`src/rtl/shift_pipe.sv`:
```
// Pipelined log barrel shifter (SLL/SRL/SRA/ROR) with tag sideband and valid/ready flow control.
// Define SHIFT_PIPE_STICKY_EN to drive out_sticky with the OR of all discarded bits.
module shift_pipe #(
  parameter int unsigned WIDTH      = 32,
  parameter int unsigned PIPE_DEPTH = 2,
  parameter int unsigned TAG_W      = 4
) (
  input  logic                     clock,
  input  logic                     reset,
  input  logic                     in_valid,
  output logic                     in_ready,
  input  logic [WIDTH-1:0]         in_data,
  input  logic [$clog2(WIDTH)-1:0] in_amt,
  input  logic [1:0]               in_op,
  input  logic [TAG_W-1:0]         in_tag,
  output logic                     out_valid,
  input  logic                     out_ready,
  output logic [WIDTH-1:0]         out_data,
  output logic [TAG_W-1:0]         out_tag,
  output logic                     out_sticky
);

  localparam int AmtW  = $clog2(WIDTH);
  localparam int Depth = int'(PIPE_DEPTH);
  localparam int Last  = Depth - 1;

  localparam logic [1:0] OpSll = 2'b00;
  localparam logic [1:0] OpSrl = 2'b01;
  localparam logic [1:0] OpSra = 2'b10;

  // First mux level handled by stage s; levels run largest shift first.
  function automatic int lvl_lo(input int s);
    return (s * AmtW) / Depth;
  endfunction

  function automatic logic [WIDTH-1:0] shift_lvl(input logic [WIDTH-1:0] d,
                                                 input logic [1:0] op, input int sh);
    logic [WIDTH-1:0] ones;
    logic [WIDTH-1:0] r;
    ones = '1;
    unique case (op)
      OpSll:   r = d << sh;
      OpSrl:   r = d >> sh;
      OpSra:   r = (d >> sh) | (d[WIDTH-1] ? ~(ones >> sh) : '0);
      default: r = (d >> sh) | (d << (WIDTH - sh));
    endcase
    return r;
  endfunction

`ifdef SHIFT_PIPE_STICKY_EN
  function automatic logic lost_bits(input logic [WIDTH-1:0] d, input logic [1:0] op,
                                     input int sh);
    logic [WIDTH-1:0] ones;
    logic             r;
    ones = '1;
    unique case (op)
      OpSll:        r = |(d & ~(ones >> sh));
      OpSrl, OpSra: r = |(d & ~(ones << sh));
      default:      r = 1'b0;
    endcase
    return r;
  endfunction
`endif

  logic [Depth-1:0]            valid_q, load, src_valid;
  logic [Depth-1:0][WIDTH-1:0] data_q, data_d, src_data;
  logic [Depth-1:0][AmtW-1:0]  amt_q, src_amt;
  logic [Depth-1:0][1:0]       op_q, src_op;
  logic [Depth-1:0][TAG_W-1:0] tag_q, src_tag;
`ifdef SHIFT_PIPE_STICKY_EN
  logic [Depth-1:0]            sticky_q, sticky_d, src_sticky;
`endif

  for (genvar s = 0; s < Depth; s++) begin : g_src
    if (s == 0) begin : g_head
      assign src_valid[s] = in_valid;
      assign src_data[s]  = in_data;
      assign src_amt[s]   = in_amt;
      assign src_op[s]    = in_op;
      assign src_tag[s]   = in_tag;
`ifdef SHIFT_PIPE_STICKY_EN
      assign src_sticky[s] = 1'b0;
`endif
    end else begin : g_body
      assign src_valid[s] = valid_q[s-1];
      assign src_data[s]  = data_q[s-1];
      assign src_amt[s]   = amt_q[s-1];
      assign src_op[s]    = op_q[s-1];
      assign src_tag[s]   = tag_q[s-1];
`ifdef SHIFT_PIPE_STICKY_EN
      assign src_sticky[s] = sticky_q[s-1];
`endif
    end
  end

  // A stage may load if it or any stage downstream of it has a hole, or the output drains.
  always_comb begin
    load = '0;
    for (int s = 0; s < Depth; s++) begin
      load[s] = out_ready | (((~valid_q) >> s) != '0);
    end
  end

  assign in_ready = load[0];

  always_comb begin
    data_d = src_data;
`ifdef SHIFT_PIPE_STICKY_EN
    sticky_d = src_sticky;
`endif
    for (int s = 0; s < Depth; s++) begin
      for (int l = 0; l < AmtW; l++) begin
        if (l >= lvl_lo(s) && l < lvl_lo(s + 1) && src_amt[s][AmtW-1-l]) begin
`ifdef SHIFT_PIPE_STICKY_EN
          sticky_d[s] = sticky_d[s] | lost_bits(data_d[s], src_op[s], 1 << (AmtW - 1 - l));
`endif
          data_d[s] = shift_lvl(data_d[s], src_op[s], 1 << (AmtW - 1 - l));
        end
      end
    end
  end

  always_ff @(posedge clock) begin
    if (!reset) begin
      valid_q  <= '0;
      data_q   <= '0;
      amt_q    <= '0;
      op_q     <= '0;
      tag_q    <= '0;
`ifdef SHIFT_PIPE_STICKY_EN
      sticky_q <= '0;
`endif
    end else begin
      for (int s = 0; s < Depth; s++) begin
        if (load[s]) begin
          valid_q[s] <= src_valid[s];
          // Payload only moves with a real entry, so an idle output keeps its last value.
          if (src_valid[s]) begin
            data_q[s]   <= data_d[s];
            amt_q[s]    <= src_amt[s];
            op_q[s]     <= src_op[s];
            tag_q[s]    <= src_tag[s];
`ifdef SHIFT_PIPE_STICKY_EN
            sticky_q[s] <= sticky_d[s];
`endif
          end
        end
      end
    end
  end

  // Amount and op of the output stage are never consumed.
  logic unused_last;
  assign unused_last = ^{amt_q[Last], op_q[Last]};

  assign out_valid = valid_q[Last];
  assign out_data  = data_q[Last];
  assign out_tag   = tag_q[Last];
`ifdef SHIFT_PIPE_STICKY_EN
  assign out_sticky = sticky_q[Last];
`else
  assign out_sticky = 1'b0;
`endif

endmodule

```
`config.mk`:
```
export PLATFORM = ihp-sg13g2
export DESIGN_NAME = shift_pipe
export DESIGN_NICKNAME = d
export VERILOG_FILES = /design/src/rtl/shift_pipe.sv
export SDC_FILE = /design/constraint.sdc
export NUM_CORES = 1
export LEC_CHECK = 0
export ABC_AREA = 1
export BUFFER_PORTS_ARGS = -buffer_cell sg13g2_buf_2
export CAP_MARGIN = 20
export CORE_UTILIZATION = 40
export DETAILED_ROUTE_END_ITERATION = 10
export SYNTH_ARGS = -nofsm -noshare
export SYNTH_HDL_FRONTEND = slang
export SYNTH_SLANG_ARGS = --single-unit
```
`constraint.sdc`:
```
create_clock -name clock -period 2.7 [get_ports clock]
set_input_delay 0.675 -clock clock [delete_from_list [all_inputs] [get_ports clock]]
set_output_delay 0.675 -clock clock [all_outputs]
set_load 0.01 [all_outputs]
```
==> impl_metrics.py, run 1 <==
metrics = {
    "status": {
        "status": "complete, but fails checks",
        "violations": "fanout limit",
    },
    "critical_path": {
        "regToRegSetupSlack_ns": 0.91,
        "critPathLaunch": "op_q[0]$_SDFFE_PN0P_",
        "start_kind": "flip-flop",
        "required_ns": 2.88,
        "worstPathMaxFanout": 7,
        "reg2reg_from": "op_q[0]$_SDFFE_PN0P_",
        "endpoint_kind": "flip-flop",
        "ff2ff_path_depth": 14,
        "endpoint": "out_data[9]$_SDFFE_PN0P_",
        "criticalPathCategory": "flip-flop to flip-flop",
        "worst-endpoint-arrival_ns": 1.97,
        "r2r_end": "out_data[9]$_SDFFE_PN0P_",
    },
    "detailed_routing": {
        "dr_wl_metal3_microns": 13300,
        "drt-total-wl_microns": 29100,
        "firstDrtPassIters": 4,
        "drc": 0,
        "drt-metal2-wl_microns": 14900,
        "metal4_length_microns": 933,
        "avgRoutedWirePerCell_microns": 23.8,
        "num_vias": 7099,
        "antenna_left": 0,
        "first_iter_violations": 466,
        "viasPerCell": 5.80,
    },
    "timing": {
        "period_share_pct": 66.3,
        "clock.fmax_mhz": 559,
        "timing.final.crit_period_ns": 1.79,
        "fin_worst_skew_ns": 0.0157,
        "slew_viol_final": 0,
        "worstMarginPinSlew_ns": 0.275,
        "rsz0062_at_grt": "false",
        "worst_slack_ns": 0.911,
        "max-slew-margin-rel_pct": 89.1,
        "setup_viol": 0,
        "finalHoldViolCount": 0,
        "drv_fanout": 1,
        "tns_ns": 0,
        "hold_ws_ns": 0.290,
    },
    "logic_synthesis": {
        "synth-compound-area-share_pct": 20.4,
        "synthCells": 1051,
        "yosysSeqAreaShare_pct": 32.3,
        "synth_xor_area_share_pct": 0,
        "ys_ff_latch": 79,
        "netlist_top_cells_area": "dfrbpq_1 32%, nand2_1 14%, a21oi_1 8.6%",
        "synthMuxAreaShare_pct": 0,
        "synthSimpleGateAreaFrac_pct": 35.3,
        "yosys.area.top_type": "dfrbpq_1",
        "yosysWarnings": 1,
        "syn-cell-area_sq_mm": 0.0120,
        "syn_area_per_cell_sq_um": 11.4,
        "yosysUniqueCellTypes": 29,
        "synth_top_cell_area_share_pct": 32.3,
        "synth_ff_type": "dfrbpq_1",
        "synth_comb_area_leader": "simple AND/OR/NAND/NOR gates",
    },
    "power": {
        "switching_share_pct": 23.2,
        "p_int_mw": 2.79,
        "leakagePower_nw": 1000,
        "power_mw": 3.63,
        "net-switching-power_mw": 0.844,
        "pwr-share-comb_pct": 17.3,
        "p_per_area_mw_per_mm2": 263,
        "peakVddDrop_mv": 7.12,
        "pwr-share-clk_pct": 35.1,
        "pwr-share-seq_pct": 47.6,
    },
    "cells_and_area": {
        "fin_area_sq_mm": 0.0138,
        "mostFrequentLayoutCell": "nand2_1",
        "fin_cells": 1225,
        "fin_util_pct": 47.1,
        "layout_common_cells": "238 x nand2_1, 114 x nor2_1, 113 x a21oi_1",
        "drive_above_1_share_pct": 11.0,
        "nets": 1273,
        "antenna_cells": 0,
        "area_delta_synth_final_pct": 15.4,
    },
    "placement": {
        "gp_congestion": 0.556,
        "io_buffers": 84,
        "pre_cts_ws_ns": 0.655,
        "dpl.cell_count": 1207,
        "hpwl_microns": 24000,
        "placed_cell_area_sq_mm": 0.0131,
    },
    "floorplanning": {
        "std_cell_rows": 45,
        "die_area_sq_mm": 0.0433,
        "die_h_microns": 208,
        "initial_core_util_pct": 40.8,
        "die_w_microns": 208,
        "ios": 86,
        "nWellTaps": 0,
        "core-area_sq_mm": 0.0293,
    },
    "global_route": {
        "grt_max_degree": 17,
        "grt_pass1_vias": 7237,
        "grt_use_total_pct": 9.15,
        "grt_pass1_wl_microns": 45900,
        "grt-ovfl-total": 0,
        "antenna_found_initial": 0,
    },
    "cts": {
        "cts-root-buf": "buf_8",
        "postCtsSetupBuffers": 0,
        "cts_tree": "built",
        "clk_path_buf_depth": 2,
        "postCtsHoldBufs": 0,
        "cts-buffers-inserted": 17,
        "clk_latency_ns": 0.31,
        "htreeDepth": 4,
        "clk_pin_slew_ns": 0.03,
        "clkSinkCount": 79,
        "cts-resized-gates": 0,
    },
    "run": {
        "cap_violations": 0,
    },
    "hold_path": {
        "hold_class": "flip-flop to flip-flop",
    },
}
layer usage:
layer,global-route usage (%),up-vias,share of wire [%]
Metal2,22.2,3176,51
Metal5,0,-,0
Metal4,0.133,0,3.2
Metal1,-,3750,-
Metal3,15.0,173,46
registers in the layout (all words and copies together), names as in the netlist:
register  count
out_data     32
out_tag       4
amt_q         3
src_tag       4
valid_q       2
data_q       32
op_q          2
power groups by stage:
stage	sequential [mW]	combinational [mW]	clock [mW]
final	1.73	0.630	1.27
after global routing	1.74	0.708	1.34
after CTS	1.73	0.624	1.29
after detailed placement	1.74	0.621	0
after global placement	1.74	0.618	0
after floorplan	1.72	0.460	0
synthesized netlist by cell type, types with 3 or more instances:
library cell / count
nand2_1: 238
nor2_1: 114
a21oi_1: 113
o21ai_1: 101
dfrbpq_1: 79
buf_1: 76
inv_1: 71
nand3_1: 68
nor3_1: 41
a22oi_1: 22
buf_2: 18
nand2b_1: 18
and2_1: 15
a221oi_1: 11
nand2_2: 10
nor2_2: 10
buf_8: 7
inv_2: 7
a21oi_2: 6
buf_4: 6
nor2b_1: 6
nand3b_1: 3
nand4_1: 3
cells by family (layout without fill, tap and decap cells):
logic type / after synthesis / in the layout
flip-flops: 79 / 79
AO/OA/AOI/OAI: 254 / 254
other: 2 / 80
buffers and inverters: 186 / 282
AND/OR/NAND/NOR: 530 / 530
worst min path at each step:
stage | start | to | slack (ns) | depth (start not counted)
final | out_tag[2]$_SDFFE_PN0P_ | out_tag[2]$_SDFFE_PN0P_ | 0.29 | 2
after global routing | out_tag[0]$_SDFFE_PN0P_ | out_tag[0]$_SDFFE_PN0P_ | 0.31 | 2
after CTS | out_tag[2]$_SDFFE_PN0P_ | out_tag[2]$_SDFFE_PN0P_ | 0.29 | 2
after detailed placement | out_tag[2]$_SDFFE_PN0P_ | out_tag[2]$_SDFFE_PN0P_ | 0.28 | 2
after global placement | out_tag[3]$_SDFFE_PN0P_ | out_tag[3]$_SDFFE_PN0P_ | 0.28 | 2
after floorplan | out_data[12]$_SDFFE_PN0P_ | out_data[12]$_SDFFE_PN0P_ | 0.28 | 2
final cells by class:
type / count / area [sq um]
clock buffers: 17 / 749
clock inverters: 1 / 5.44
fillers: 1928 / 15500
inverters: 79 / 448
multi-input cells: 784 / 6670
flip-flops and latches: 79 / 3870
tie cells: 80 / 581
repair buffers: 185 / 1500
critical path, stage by stage, from the launching register on:
cell and delay [ns]:
dfrbpq_1 0.26, inv_4 0.05, nand2_2 0.09, buf_1 0.17
buf_1 0.18, buf_1 0.17, nand2_1 0.07, nand2_1 0.05
o21ai_1 0.13, nand2_1 0.09, nand3_1 0.14, nor2_1 0.12
nor2_2 0.05, nand2_1 0.05, a21oi_1 0.05
No activity file was read; power rests on OpenSTA's default activity.
==> inputs of run 2 (changes only) <==
ABC_AREA = 0   (was 1)
clock period = 1.8 ns   (was 2.7 ns; I/O delays follow)
==> run 2 against run 1 <==
Effect of this change: the flow still finishes with violations (fanout limit); die area rose by 16%; worst setup slack got worse by 0.68 ns; synthesized cell count increased by 1.8%; synthesized area increased by 19%; clock power increased by 50%; cell count increased by 2.9%; critical endpoint is now out_data[25]$_SDFFE_PN0P_; largest cell class unchanged; highest routed layer is now Metal5.
==> impl_metrics.py, run 2 <==
metrics = {
    "status": {
        "status": "complete, but fails checks",
        "violations": "fanout limit",
    },
    "cts": {
        "cts-root-buf": "buf_8",
        "clk_path_buf_depth": 2,
        "postCtsHoldBufs": 0,
        "cts-resized-gates": 0,
        "postCtsSetupBuffers": 0,
        "clkSinkCount": 79,
        "htreeDepth": 4,
        "cts-buffers-inserted": 17,
        "cts_tree": "built",
        "clk_pin_slew_ns": 0.03,
        "clk_latency_ns": 0.31,
    },
    "hold_path": {
        "hold_class": "flip-flop to flip-flop",
        "hold-path-endpoint": "out_data[24]$_SDFFE_PN0P_",
        "whs_path_depth": 2,
        "hp-start": "out_data[24]$_SDFFE_PN0P_",
    },
    "logic_synthesis": {
        "synth_ff_type": "dfrbpq_1",
        "synth_top_cell_area_share_pct": 27.2,
        "syn-cell-area_sq_mm": 0.0142,
        "yosysUniqueCellTypes": 35,
        "ys_ff_latch": 79,
        "synthCells": 1070,
        "yosysWarnings": 1,
        "yosys.area.top_type": "dfrbpq_1",
        "netlist_top_cells_area": "dfrbpq_1 27%, mux2_1 9.1%, o21ai_1 8.1%",
        "synth_most_common_cell": "nand2_1",
        "syn_area_per_cell_sq_um": 13.3,
        "synth_commonest_cells": "138 x nand2_1, 127 x o21ai_1, 113 x a21oi_1",
        "yosysSeqAreaShare_pct": 27.2,
    },
    "critical_path": {
        "r2r_end": "out_data[25]$_SDFFE_PN0P_",
        "worstPathMaxFanout": 8,
        "regToRegSetupSlack_ns": 0.23,
        "start_kind": "flip-flop",
        "required_ns": 1.97,
        "reg2reg_from": "op_q[0]$_SDFFE_PN0P_",
        "endpoint_kind": "flip-flop",
        "ff2ff_path_depth": 8,
        "criticalPathCategory": "flip-flop to flip-flop",
        "worst-endpoint-arrival_ns": 1.74,
    },
    "cells_and_area": {
        "mostFrequentLayoutCell": "buf_1",
        "drive_above_1_share_pct": 11.7,
        "antenna_cells": 0,
        "nets": 1308,
        "area_delta_synth_final_pct": 12.8,
        "layout_common_cells": "139 x buf_1, 138 x nand2_1, 127 x o21ai_1",
    },
    "floorplanning": {
        "die_h_microns": 224,
        "initial_core_util_pct": 40.8,
        "std_cell_rows": 49,
        "die_area_sq_mm": 0.0500,
        "die_w_microns": 224,
        "ios": 86,
        "nWellTaps": 0,
        "core-area_sq_mm": 0.0349,
    },
    "timing": {
        "clock.fmax_mhz": 638,
        "drv_fanout": 1,
        "finalHoldViolCount": 0,
        "period_share_pct": 87.1,
        "timing.final.crit_period_ns": 1.57,
        "rsz0062_at_grt": "false",
        "tns_ns": 0,
        "slew_viol_final": 0,
        "fin_worst_skew_ns": 0.0150,
        "setup_viol": 0,
        "worstMarginPinSlew_ns": 0.359,
        "max-slew-margin-rel_pct": 85.7,
    },
    "detailed_routing": {
        "avgRoutedWirePerCell_microns": 27.5,
        "firstDrtPassIters": 4,
        "drt-total-wl_microns": 34700,
        "drc": 0,
        "antenna_left": 0,
        "viasPerCell": 6.52,
        "first_iter_violations": 554,
        "num_vias": 8219,
    },
    "global_route": {
        "grt_max_degree": 17,
        "grt-ovfl-total": 0,
        "grt_pass1_wl_microns": 54000,
        "antenna_found_initial": 0,
        "grt_pass1_vias": 8166,
        "grt_use_total_pct": 9.08,
    },
    "power": {
        "p_per_area_mw_per_mm2": 349,
        "peakVddDrop_mv": 10.6,
        "power_mw": 5.60,
        "leakagePower_nw": 1240,
    },
    "run": {
        "cap_violations": 0,
    },
    "placement": {
        "gp_congestion": 0.523,
        "hpwl_microns": 28400,
        "io_buffers": 84,
    },
}
run 2: cells by family (layout without fill, tap and decap cells):
| kind of cell | after synthesis | in the layout | share of synthesized area [%] |
|---|---|---|---|
| other | 2 | 80 | 0.102 |
| buffers and inverters | 192 | 304 | 12.9 |
| AOI/OAI and AO/OA | 351 | 351 | 24.9 |
| DFF | 79 | 79 | 27.2 |
| and+or+nand+nor | 357 | 357 | 21.0 |
| muxes | 89 | 89 | 13.9 |
run 2: worst max-delay path, stage by stage (launching register included):
cell and delay [ns]:
dfrbpq_1 0.25, or2_1 0.15, buf_1 0.18, buf_1 0.23, mux2_1 0.21, o21ai_1 0.13, nand2_1 0.08, a21oi_1 0.13
o21ai_1 0.09
run 2: metrics by stage:
| stage | setup slack (ns) | hold slack [ns] | instances | util, % | instance area (sq um) |
|---|---|---|---|---|---|
| floorplan | 0.431 | 0.260 | 1148 | - | 14800 |
| global placement | 0.199 | 0.273 | 1242 | 43.9 | 15300 |
| detailed placement | 0.176 | 0.279 | 1242 | 43.9 | 15300 |
| CTS | 0.230 | 0.287 | 1260 | 46.0 | 16000 |
| global route | 0.109 | 0.275 | 1260 | 46.0 | 16000 |
| finish | 0.232 | 0.285 | 1260 | 46.0 | 16000 |
run 2: final cells by class:
class                           instances  area, sq um
Tie cell                               80          581
Clock inverter                          1         5.44
Fill cell                            2209        18800
Inverter                               34          191
Clock buffer                           17          749
Sequential cell                        79         3870
Multi-Input combinational cell        797         8510
Timing Repair Buffer                  252         2130
run 2: how the worst max path moves through the flow:
stage | from | depth (start not counted) | endpoint | slack [ns]
finish | op_q[0]$_SDFFE_PN0P_ | 8 | out_data[25]$_SDFFE_PN0P_ | 0.23
global route | op_q[0]$_SDFFE_PN0P_ | 8 | out_data[25]$_SDFFE_PN0P_ | 0.11
detailed placement | in_op[1] | 10 | data_q[17]$_SDFFE_PN0P_ | 0.18
global placement | out_ready | 8 | out_data[8]$_SDFFE_PN0P_ | 0.20
floorplan | in_op[0] | 8 | data_q[13]$_SDFFE_PN0P_ | 0.43
CTS | op_q[0]$_SDFFE_PN0P_ | 8 | out_data[25]$_SDFFE_PN0P_ | 0.23
run 2: power by group:
part           internal [mW]  switching (mW)  total [mW]
registers               2.51          0.0936        2.60
clock network           1.33           0.582        1.91
logic                  0.476           0.613        1.09
run 2: layer usage:
layer	GRT usage [%]	wire [microns]
Metal4	0.122	1850
Metal5	0	19
Metal2	21.6	16500
Metal3	15.2	16400
==> inputs of run 3 (changes only) <==
RECOVER_POWER = 100   (was not set)
==> run 3 against run 2 <==
Effect of this change: the run still ends with fanout limit unresolved; hold slack worse by 0.0028 ns; clock skew barely moved; combinational power about the same; sequential power hardly changed; die area stayed put; critical path depth did not move; worst setup slack got worse by 0.056 ns; register-to-register slack lost 0.06 ns; cell count did not move; global-route usage is the same; design area is 0.92% lower; sequential cell count did not move; largest power group unchanged.
==> impl_metrics.py, run 3 (synthesized netlist as in run 2, its figures left out) <==
metrics = {
    "status": {
        "status": "complete, but fails checks",
        "violations": "fanout limit",
    },
    "timing": {
        "rsz0062_at_grt": "false",
        "worst_slack_ns": 0.176,
        "fin_worst_skew_ns": 0.0148,
        "finalHoldViolCount": 0,
        "timing.final.crit_period_ns": 1.62,
        "slew_viol_final": 0,
        "tns_ns": 0,
        "worstMarginPinSlew_ns": 0.358,
        "drv_fanout": 1,
        "setup_viol": 0,
        "max-slew-margin-rel_pct": 85.7,
        "clock.fmax_mhz": 616,
        "period_share_pct": 90.2,
    },
    "global_route": {
        "grt-ovfl-total": 0,
        "grt_use_total_pct": 9.08,
        "grt_pass1_vias": 8166,
        "grt_pass1_wl_microns": 54000,
        "antenna_found_initial": 0,
        "grt_max_degree": 17,
    },
    "cells_and_area": {
        "nets": 1308,
        "area_delta_synth_final_pct": 11.7,
        "mostFrequentLayoutCell": "buf_1",
        "drive_above_1_share_pct": 7.46,
        "nFillCells": 2239,
        "layout_common_cells": "187 x buf_1, 140 x nand2_1, 127 x o21ai_1",
        "antenna_cells": 0,
    },
    "run": {
        "cap_violations": 0,
    },
    "floorplanning": {
        "die_h_microns": 224,
        "std_cell_rows": 49,
        "nWellTaps": 0,
        "initial_core_util_pct": 40.8,
        "core-area_sq_mm": 0.0349,
        "ios": 86,
        "die_w_microns": 224,
        "die_area_sq_mm": 0.0500,
    },
    "power": {
        "pwr-share-seq_pct": 46.5,
        "p_int_mw": 4.30,
        "power_mw": 5.59,
        "pwr-share-clk_pct": 34.3,
        "pwr-share-comb_pct": 19.2,
        "leakagePower_nw": 1240,
        "switching_share_pct": 23.0,
        "peakVddDrop_mv": 10.6,
        "net-switching-power_mw": 1.29,
        "p_per_area_mw_per_mm2": 351,
    },
    "critical_path": {
        "endpoint_kind": "flip-flop",
        "regToRegSetupSlack_ns": 0.18,
        "r2r_end": "out_data[26]$_SDFFE_PN0P_",
        "ff2ff_path_depth": 8,
        "worstPathMaxFanout": 8,
        "criticalPathCategory": "flip-flop to flip-flop",
        "reg2reg_from": "op_q[0]$_SDFFE_PN0P_",
        "worst-endpoint-arrival_ns": 1.80,
        "required_ns": 1.98,
        "start_kind": "flip-flop",
    },
    "detailed_routing": {
        "drt-total-wl_microns": 34600,
        "drt-metal2-wl_microns": 16300,
        "drc": 0,
        "num_vias": 8175,
        "firstDrtPassIters": 5,
        "antenna_left": 0,
        "viasPerCell": 6.49,
        "avgRoutedWirePerCell_microns": 27.4,
        "first_iter_violations": 524,
        "metal4_length_microns": 1990,
        "dr_wl_metal3_microns": 16300,
    },
    "cts": {
        "clk_latency_ns": 0.30,
        "cts-buffers-inserted": 17,
        "clk_pin_slew_ns": 0.03,
        "clkSinkCount": 79,
        "cts_tree": "built",
        "htreeDepth": 4,
        "clk_path_buf_depth": 2,
        "postCtsHoldBufs": 0,
        "postCtsSetupBuffers": 0,
        "cts-resized-gates": 0,
        "cts-root-buf": "buf_8",
    },
    "placement": {
        "io_buffers": 84,
        "hpwl_microns": 28400,
        "pre_cts_ws_ns": 0.176,
        "gp_congestion": 0.523,
    },
    "hold_path": {
        "whs_path_depth": 2,
        "hold-path-endpoint": "out_data[24]$_SDFFE_PN0P_",
        "hold_class": "flip-flop to flip-flop",
        "hp-start": "out_data[24]$_SDFFE_PN0P_",
    },
}
-- run 3: changes by cell type in the layout (fill, tap and decap cells not counted) --
cell / previous run / this run
nor4_2: 1 / 0
nor4_1: 0 / 1
nand2_1: 138 / 140
buf_8: 7 / 5
nor3_2: 1 / 0
a21oi_1: 113 / 114
nor3_1: 14 / 15
buf_2: 105 / 59
nand2_2: 5 / 3
a21oi_2: 2 / 1
buf_1: 139 / 187
-- run 3: worst max path at each step --
stage	cells after the start	start	slack (ns)	endpoint
detailed placement	10	in_op[1]	0.18	data_q[17]$_SDFFE_PN0P_
finish	8	op_q[0]$_SDFFE_PN0P_	0.18	out_data[26]$_SDFFE_PN0P_
global placement	8	out_ready	0.20	out_data[8]$_SDFFE_PN0P_
floorplan	8	in_op[0]	0.43	data_q[13]$_SDFFE_PN0P_
CTS	8	op_q[0]$_SDFFE_PN0P_	0.23	out_data[25]$_SDFFE_PN0P_
global route	8	op_q[0]$_SDFFE_PN0P_	0.06	out_data[26]$_SDFFE_PN0P_
-- run 3: per-layer routing --
| metal | vias up | GRT usage (%) | share of wire [%] |
|---|---|---|---|
| Metal1 | 4120 | - | - |
| Metal2 | 3766 | 21.6 | 47 |
| Metal3 | 289 | 15.2 | 47 |
| Metal4 | 0 | 0.122 | 5.8 |
| Metal5 | - | 0 | 0 |
-- run 3: cell type report --
class                           instances  area, sq um  area share (%)
Tie cell                               80          581            3.65
Sequential cell                        79         3870            24.3
Inverter                               34          191            1.20
Clock inverter                          1         5.44          0.0342
Multi-Input combinational cell        797         8480            53.4
Timing Repair Buffer                  252         2020            12.7
Clock buffer                           17          749            4.71
-- run 3: power groups by stage --
stage	Sequential (mW)	Combinational [mW]	Clock, mW
3_3_place_gp	2.62	1.06	0
5_1_grt	2.61	1.17	2.02
4_1_cts	2.60	1.07	1.94
3_5_place_dp	2.62	1.07	0
6_report	2.60	1.07	1.92
2_1_floorplan	2.55	0.874	0
-- run 3: metrics by stage --
step / area, sq um / util (%) / instances / hold slack, ns
CTS: 16000 / 46.0 / 1260 / 0.287
global route: 15900 / 45.6 / 1260 / 0.275
finish: 15900 / 45.6 / 1260 / 0.283
detailed placement: 15300 / 43.9 / 1242 / 0.279
floorplan: 14800 / - / 1148 / 0.260
global placement: 15300 / 43.9 / 1242 / 0.273
-- run 3: critical path: stages, from the launching register on --
cell	delay [ns]
dfrbpq_1	0.23
nor2_2	0.20
buf_1	0.17
buf_2	0.15
buf_2	0.14
nand2_1	0.23
a21oi_1	0.13
a221oi_1	0.11
a21o_1	0.14
